$ cat config.mk
export PLATFORM = asap7
export DESIGN_NAME = uart_transmitter
export DESIGN_NICKNAME = d
export VERILOG_FILES = /design/src/rtl/uart_transmitter.sv
export SDC_FILE = /design/constraint.sdc
export NUM_CORES = 1
export LEC_CHECK = 0
export BUFFER_PORTS_ARGS = -buffer_cell BUFx2_ASAP7_75t_R
export CAP_MARGIN = 15
export CORE_UTILIZATION = 45
export CORNER = WC
export CTS_CLUSTER_DIAMETER = 10
export DETAILED_ROUTE_END_ITERATION = 16
export GPL_TIMING_DRIVEN = 0
export PLACE_DENSITY = 0.75
export SLEW_MARGIN = 25
export SYNTH_ARGS = -nofsm -noshare
export SYNTH_HDL_FRONTEND = slang
export SYNTH_SLANG_ARGS = --single-unit
$ cat constraint.sdc
# times in ps, capacitances in fF
create_clock -name clk -period 840 [get_ports clk]
set_clock_uncertainty 5 [all_clocks]
set_input_delay 0 -clock clk [delete_from_list [all_inputs] [get_ports clk]]
set_output_delay 0 -clock clk [all_outputs]
set_load 0.5 [all_outputs]
$ cat src/rtl/uart_transmitter.sv
// uart_transmitter: 8N1 UART serializer with a one-byte holding register and valid/ready input.
// Defining UART_TX_PARITY_EN adds an even-parity bit between the data bits and the stop bit.
module uart_transmitter #(
   parameter int CLK_FREQ   = 1000000,
   parameter int BAUD_RATE  = 9600,
   parameter int DIV_SAMPLE = 4
) (
   input  logic       clk,
   input  logic       rst_n,
   input  logic [7:0] tx_data,
   input  logic       tx_valid,
   output logic       tx_ready,
   output logic       txd,
   output logic       busy,
   output logic       tx_done
);
   localparam int BIT_CYCLES = (CLK_FREQ / (BAUD_RATE * DIV_SAMPLE)) * DIV_SAMPLE;
   localparam int CW = $clog2(BIT_CYCLES);
`ifdef UART_TX_PARITY_EN
   typedef enum logic [2:0] {IDLE, START, DATA, PARITY, STOP} state_t;
`else
   typedef enum logic [1:0] {IDLE, START, DATA, STOP} state_t;
`endif
   state_t state, state_n;
   logic [CW-1:0] cnt, cnt_n;
   logic [2:0] idx, idx_n;
   logic [7:0] shift, shift_n, hold;
   logic hold_full, load, txd_n, bit_end, hs;
   assign bit_end  = cnt == CW'(BIT_CYCLES - 1);
   assign tx_ready = !hold_full;
   assign hs       = tx_valid && tx_ready;
   assign busy     = state != IDLE;
   assign tx_done  = state == STOP && bit_end;
`ifdef UART_TX_PARITY_EN
   logic par;
   always_ff @(posedge clk or negedge rst_n)
      if (!rst_n) par <= 1'b0;
      else if (load) par <= ^hold;
`endif
   always_ff @(posedge clk or negedge rst_n)
      if (!rst_n) begin
         state     <= IDLE;
         cnt       <= '0;
         idx       <= '0;
         shift     <= '0;
         hold      <= '0;
         hold_full <= 1'b0;
         txd       <= 1'b1;
      end else begin
         state     <= state_n;
         cnt       <= cnt_n;
         idx       <= idx_n;
         shift     <= shift_n;
         txd       <= txd_n;
         hold      <= hs ? tx_data : hold;
         hold_full <= hs || (hold_full && !load);
      end
   // txd_n is the level of the next bit so txd itself stays a plain flop
   always_comb begin
      state_n = state;
      cnt_n   = cnt + CW'(1);
      idx_n   = idx;
      shift_n = shift;
      txd_n   = txd;
      load    = 1'b0;
      case (state)
         IDLE: begin
            cnt_n = '0;
            if (hold_full) begin
               state_n = START;
               load    = 1'b1;
               txd_n   = 1'b0;
            end
         end
         START: if (bit_end) begin
            state_n = DATA;
            cnt_n   = '0;
            idx_n   = '0;
            txd_n   = shift[0];
         end
         DATA: if (bit_end) begin
            cnt_n   = '0;
            shift_n = shift >> 1;
            idx_n   = idx + 3'd1;
            if (idx == 3'd7) begin
`ifdef UART_TX_PARITY_EN
               state_n = PARITY;
               txd_n   = par;
`else
               state_n = STOP;
               txd_n   = 1'b1;
`endif
            end else txd_n = shift[1];
         end
`ifdef UART_TX_PARITY_EN
         PARITY: if (bit_end) begin
            state_n = STOP;
            cnt_n   = '0;
            txd_n   = 1'b1;
         end
`endif
         STOP: if (bit_end) begin
            cnt_n   = '0;
            state_n = hold_full ? START : IDLE;
            load    = hold_full;
            txd_n   = !hold_full;
         end
         default: state_n = IDLE;
      endcase
      if (load) shift_n = hold;
   end
endmodule

==> impl_metrics.yaml, run 1 <==
critical_path:
  end_kind: "flop"
  critPathArrivalTime_ps: 557
  worstSetupStartpointType: "flop"
  critical_path_peak_fanout: 9
  r2r_end: "shift[7]"
  criticalPathCategory: "flop to flop"
  r2r_slack_ps: 332
  reg2reg_depth: 6
  crit_required_ps: 890
  timing.rr.start: "cnt[0]"
routing:
  first_pass_iters: 4
  avgViaCountPerCell: 5.579
  drt-total-wl_um: 392
  drc: 0
  wl_per_cell_um: 1.342
  via_count: 1629
  first_iter_violations: 19
  ant_nets: 0
timing:
  final.setup.worst_slack_ps: 332.3
  finalMaxSlewViolations: 0
  finalCritPeriodShare_pct: 60.44
  setup_tns_ps: 0
  timing.hold.ws_ps: 10.41
  fin_crit_ps: 507.7
  hold_violations: 0
  fmax_mhz: 1970
  tightest_slew_ps: 190.3
  rsz0062_at_grt: "false"
  finalSetupViolations: 0
  relSlewSlack_pct: 40.55
synthesis:
  yosysTopAreaCell: "DFFASRHQNx1"
  netlist_top_cells_count: "30 x DFFASRHQNx1, 17 x AO21x1, 13 x INVx1"
  synth_flop_cell: "DFFASRHQNx1"
  yosysSeqAreaShare_pct: 49.21
  syn_inst: 157
  synth_top_cell_area_share_pct: 49.21
  ys_warn_count: 1
  async_reset_ff_share_pct: 100.0
  ys_ff_latch: 30
  synth_cell_type_count: 28
  synth.avg_cell_area_um2: 0.1472
  syn_area_um2: 23.11
  synth.most_common_cell: "DFFASRHQNx1"
  synthTopCellsByArea: "DFFASRHQNx1 49%, AO21x1 6.4%, OAI21x1 5.6%"
grt:
  grt_pass1_wl_um: 700
  grt-ovfl-total: 0
  grt_max_degree: 30
  first_global_vias: 1688
  grtUsageTotal_pct: 6.442
floorplan:
  coreArea_um2: 50.04
  die_h_um: 9.166
  die_w_um: 9.166
  initial_core_util_pct: 46.18
  io_pins: 15
  core.rowCount: 26
  fp.dieArea_um2: 84.02
place:
  portBuffers: 14
  gp_congestion: 0.4917
  place_inst: 252
  place_ws_ps: 337.9
  place_area_um2: 26.91
  hpwl_um: 251.4
clock_network:
  insertion_delay_ps: 77
  htreeDepth: 2
  clk_path_buf_depth: 2
  clk_root_buffer_cell: "BUFx2"
  cts_tree: "built"
  cts_buffers: 5
  clkTransAtPathRegs_ps: 44
  post_cts_resized: 0
  post-cts-setup-buffers: 0
  clkSinkCount: 30
power:
  leakage_nw: 334.2
  power_density_mw_per_mm2: 1917
  peakVddDrop_v: 0.0004844
worst_hold_path:
  hp-class: "input pin to asynchronous set/reset pin"
layout:
  final_area_um2: 30.06
  fin_nets: 250
  stdcell_count: 292
  fill_cells: 283
  areaGrowthSynthToFinish_pct: 30.10
  post_route_cells_drive_above_1_share_pct: 37.92
  n_antenna_cell: 0
status:
  status: "finished, final reports clean"
run:
  drv_cap: 0
==> per-stage QoR <==
step,power [W],utilization (%)
3_5_place_dp,0.00003160,53.79
6_report,0.00005763,60.08
3_3_place_gp,0.00003157,53.79
4_1_cts,0.00005733,60.08
2_1_floorplan,0.00003016,-
5_1_grt,0.00005915,60.08
==> placed cells by master, fill, tap and decap left out <==
cell type	Yosys	final
AND2x2	4	4
AND3x1	11	11
AND4x1	1	1
AND5x1	2	2
AO21x1	17	17
AO21x2	1	1
AO221x2	1	1
AOI21x1	2	2
BUFx10	0	1
BUFx2	7	59
BUFx6f	1	1
BUFx8	0	1
DFFASRHQNx1	30	30
INVx1	13	13
NAND2x1	12	12
NAND3x1	1	1
NOR2x1	3	3
NOR2x2	1	1
NOR3x1	1	1
OA211x2	3	3
OA21x2	12	12
OAI21x1	11	11
OR2x2	2	2
OR3x1	12	12
OR3x2	1	1
OR4x1	2	2
OR4x2	2	2
OR5x1	1	1
TIEHIx1	1	30
XOR2x2	2	2
==> layer usage <==
metal  global-route usage, %  vias to the layer above  routed length, um
M7                         0                        -                  0
M6                         0                        0                  0
M5                     2.352                        0                 11
M4                     2.778                       12                 26
M3                     12.88                       45                198
M2                     13.44                      893                156
M1                         -                      679                  -
==> state kept, by name (all words and copies together), names as in the netlist <==
register	cells
hold	8
shift	8
txd	1
idx	3
state	2
hold_full	1
cnt	7
==> worst max-delay path: stages (launching register included) <==
cell and delay [ps]:
DFFASRHQNx1 129, OR3x2 85, OR5x1 96, OA21x2 47
BUFx6f 33, NOR2x2 42, AO21x2 46
==> report_power, final <==
part / leakage, nW / internal, W / switching, W / total (W)
clock: 13.2 / 0.0000126 / 0.0000115 / 0.0000241
combinational: 246 / 0.00000373 / 0.00000288 / 0.00000686
sequential: 75.5 / 0.0000259 / 0.000000671 / 0.0000266
total: 334 / 0.0000423 / 0.0000150 / 0.0000576
==> logic make-up after synthesis <==
kind of cell | synth area share, %
other | 0.1893
and+or+nand+nor | 22.97
xor gates and xnor gates | 1.388
DFF | 49.21
buffers and inverters | 5.300
AOI/OAI and AO/OA | 20.95
==> final cells by class <==
cell class,count,area [um^2],share of cell area [%]
Timing Repair Buffer,46,3.353,11.15
Sequential cell,30,11.37,37.83
Inverter,13,0.5686,1.891
Clock buffer,8,0.8165,2.716
Buffer,8,0.6561,2.182
Tap cell,52,1.516,5.044
Multi-Input combinational cell,105,10.47,34.82
Tie cell,30,1.312,4.365
==> worst max path at each step <==
stage	start	endpoint	slack, ps	cells after the start
finish	cnt[0]	shift[7]	332	6
global route	cnt[0]	shift[7]	322	6
CTS	cnt[0]	shift[7]	335	6
detailed placement	cnt[0]	shift[7]	338	6
global placement	cnt[0]	shift[7]	336	6
floorplan	cnt[0]	shift[7]	361	6
==> what timing repair did <==
| item | in CTS | in global routing |
|---|---|---|
| endpoints found under the setup margin | 0 | 0 |
| endpoints found under the hold margin | 39 | 0 |
| hold buffers | 32 | 0 |
Power figures use the tool's default switching activity.
==> run 2: changes to the inputs <==
Clock period 840 ps to 480 ps, I/O delays scaled along.
==> run 2 against run 1 <==
Against the previous run:
- cell count up 2.4%
- via count up 4.1%
- combinational power up 72%
- count of clock-buffer cells in the layout unchanged
- highest routed layer unchanged
==> impl_metrics.yaml, run 2 (synthesized netlist as in run 1, its figures left out) <==
clock_network:
  clkSinkCount: 30
  cts_tree: "built"
  htreeDepth: 2
  cts_buffers: 5
  clk_root_buffer_cell: "BUFx2"
  insertion_delay_ps: 77
  clk_path_buf_depth: 2
  clkTransAtPathRegs_ps: 45
place:
  hpwl_um: 251.4
  portBuffers: 14
  gp_congestion: 0.4917
  place_area_um2: 26.91
  place_inst: 252
grt:
  grt_max_degree: 30
  grtUsageTotal_pct: 6.502
  grt_pass1_wl_um: 706
  grt-ovfl-total: 0
  first_global_vias: 1697
layout:
  stdcell_count: 299
  fill_cells: 277
  final_area_um2: 30.65
  n_antenna_cell: 0
  final_common_cell: "BUFx2"
  fin_nets: 257
  final_cell_mix: "65 x BUFx2, 30 x DFFASRHQNx1, 30 x TIEHIx1"
  areaGrowthSynthToFinish_pct: 32.62
  post_route_cells_drive_above_1_share_pct: 39.68
  reg_top3: "hold x8, shift x8, cnt x7"
routing:
  wl_per_cell_um: 1.331
  via_count: 1695
  drc: 0
  first_pass_iters: 4
  first_iter_violations: 31
  avgViaCountPerCell: 5.669
  drt-total-wl_um: 398
  ant_nets: 0
power:
  power_density_mw_per_mm2: 3283
  finalPower_w: 0.0001006
  peakVddDrop_v: 0.0008496
  leakage_nw: 350.9
timing:
  fin_crit_ps: 454.5
  tightest_slew_ps: 188.9
  finalCritPeriodShare_pct: 94.69
  setup_tns_ps: 0
  finalMaxSlewViolations: 0
  relSlewSlack_pct: 40.98
  fmax_mhz: 2200
  timing.hold.ws_ps: 11.39
  finalSetupViolations: 0
  hold_violations: 0
  rsz0062_at_grt: "false"
floorplan:
  die_h_um: 9.166
  core.rowCount: 26
  initial_core_util_pct: 46.18
  io_pins: 15
  fp.dieArea_um2: 84.02
  die_w_um: 9.166
  coreArea_um2: 50.04
run:
  drv_cap: 0
critical_path:
  criticalPathCategory: "flop to flop"
  crit_buf_inv: 1
  max_stage_delay_ps: 102
  critPathArrivalTime_ps: 497
  path_cells: "OR3x2 -> OR5x1 -> OA21x2 -> BUFx6f -> OR3x1 -> OAI21x1"
  critical_path_peak_fanout: 9
  cp_slowest_cell: "DFFASRHQNx1"
  crit_required_ps: 523
  worst_path_dominant_cell_family: "simple AND/OR/NAND/NOR gates"
  worstSetupStartpointType: "flop"
  end_kind: "flop"
status:
  status: "finished, final reports clean"
worst_hold_path:
  hp-class: "input pin to asynchronous set/reset pin"
-- run 2: cell count changes in the layout (fill, tap and decap cells not counted), sizes merged --
cell  change
BUF       +7
-- run 2: final timing paths --
kind                            start       end  slack (ps)  cells past startpoint
max                            cnt[2]  shift[6]          25                      6
min                             rst_n       txd          11                      6
max reg2reg                    cnt[2]  shift[6]          25                      6
min reg2reg                    idx[1]    idx[1]          81                      1
max in group asynchronous       rst_n    idx[1]         354                      6
min in group clk           tx_data[7]   hold[7]          13                      5
-- run 2: layer usage --
metal / up-vias / global-route usage (%) / wire (um)
M1: 693 / - / -
M2: 929 / 13.71 / 155
M3: 61 / 12.91 / 199
M4: 12 / 2.778 / 30
M5: 0 / 2.352 / 11
M6: 0 / 0 / 0
M7: - / 0 / 0
-- run 2: cell type report --
class | instances | area, um^2 | area share [%]
clock buffers | 8 | 0.8165 | 2.664
inverters | 13 | 0.5686 | 1.855
flip-flops and latches | 30 | 11.37 | 37.11
tie cells | 30 | 1.312 | 4.282
plain buffers | 8 | 0.6561 | 2.141
multi-input cells | 105 | 10.47 | 34.16
well taps | 52 | 1.516 | 4.948
repair buffers | 53 | 3.937 | 12.84
-- run 2: worst reg2reg max path, delay by kind of cell (launching register included) --
family	cells	stage delay, ps
AOI/OAI and AO/OA	2	62
buffers and inverters	1	33
DFF	1	102
and+or+nand+nor	3	225
-- run 2: repair_timing --
item / 4_1_cts / 5_1_grt
endpoints found under the hold margin: 39 / 0
resized for setup: 0 / 0
setup buffers: 3 / 4
endpoints found under the setup margin: 8 / 1
pin swaps: 0 / 0
hold buffers: 32 / 0
-- run 2: power by group --
part / switching [W] / leakage (nW) / internal, W
Clock: 0.0000201 / 13.2 / 0.0000221
Sequential: 0.00000118 / 75.5 / 0.0000453
Combinational: 0.00000505 / 262 / 0.00000653
Total: 0.0000263 / 351 / 0.0000740
-- run 2: per-stage QoR --
step                setup WS, ps  utilization, %
CTS                        6.129           60.52
finish                     25.48           61.25
global route               19.62           61.25
floorplan                  1.321               -
global placement          -23.97           53.79
detailed placement        -22.14           53.79
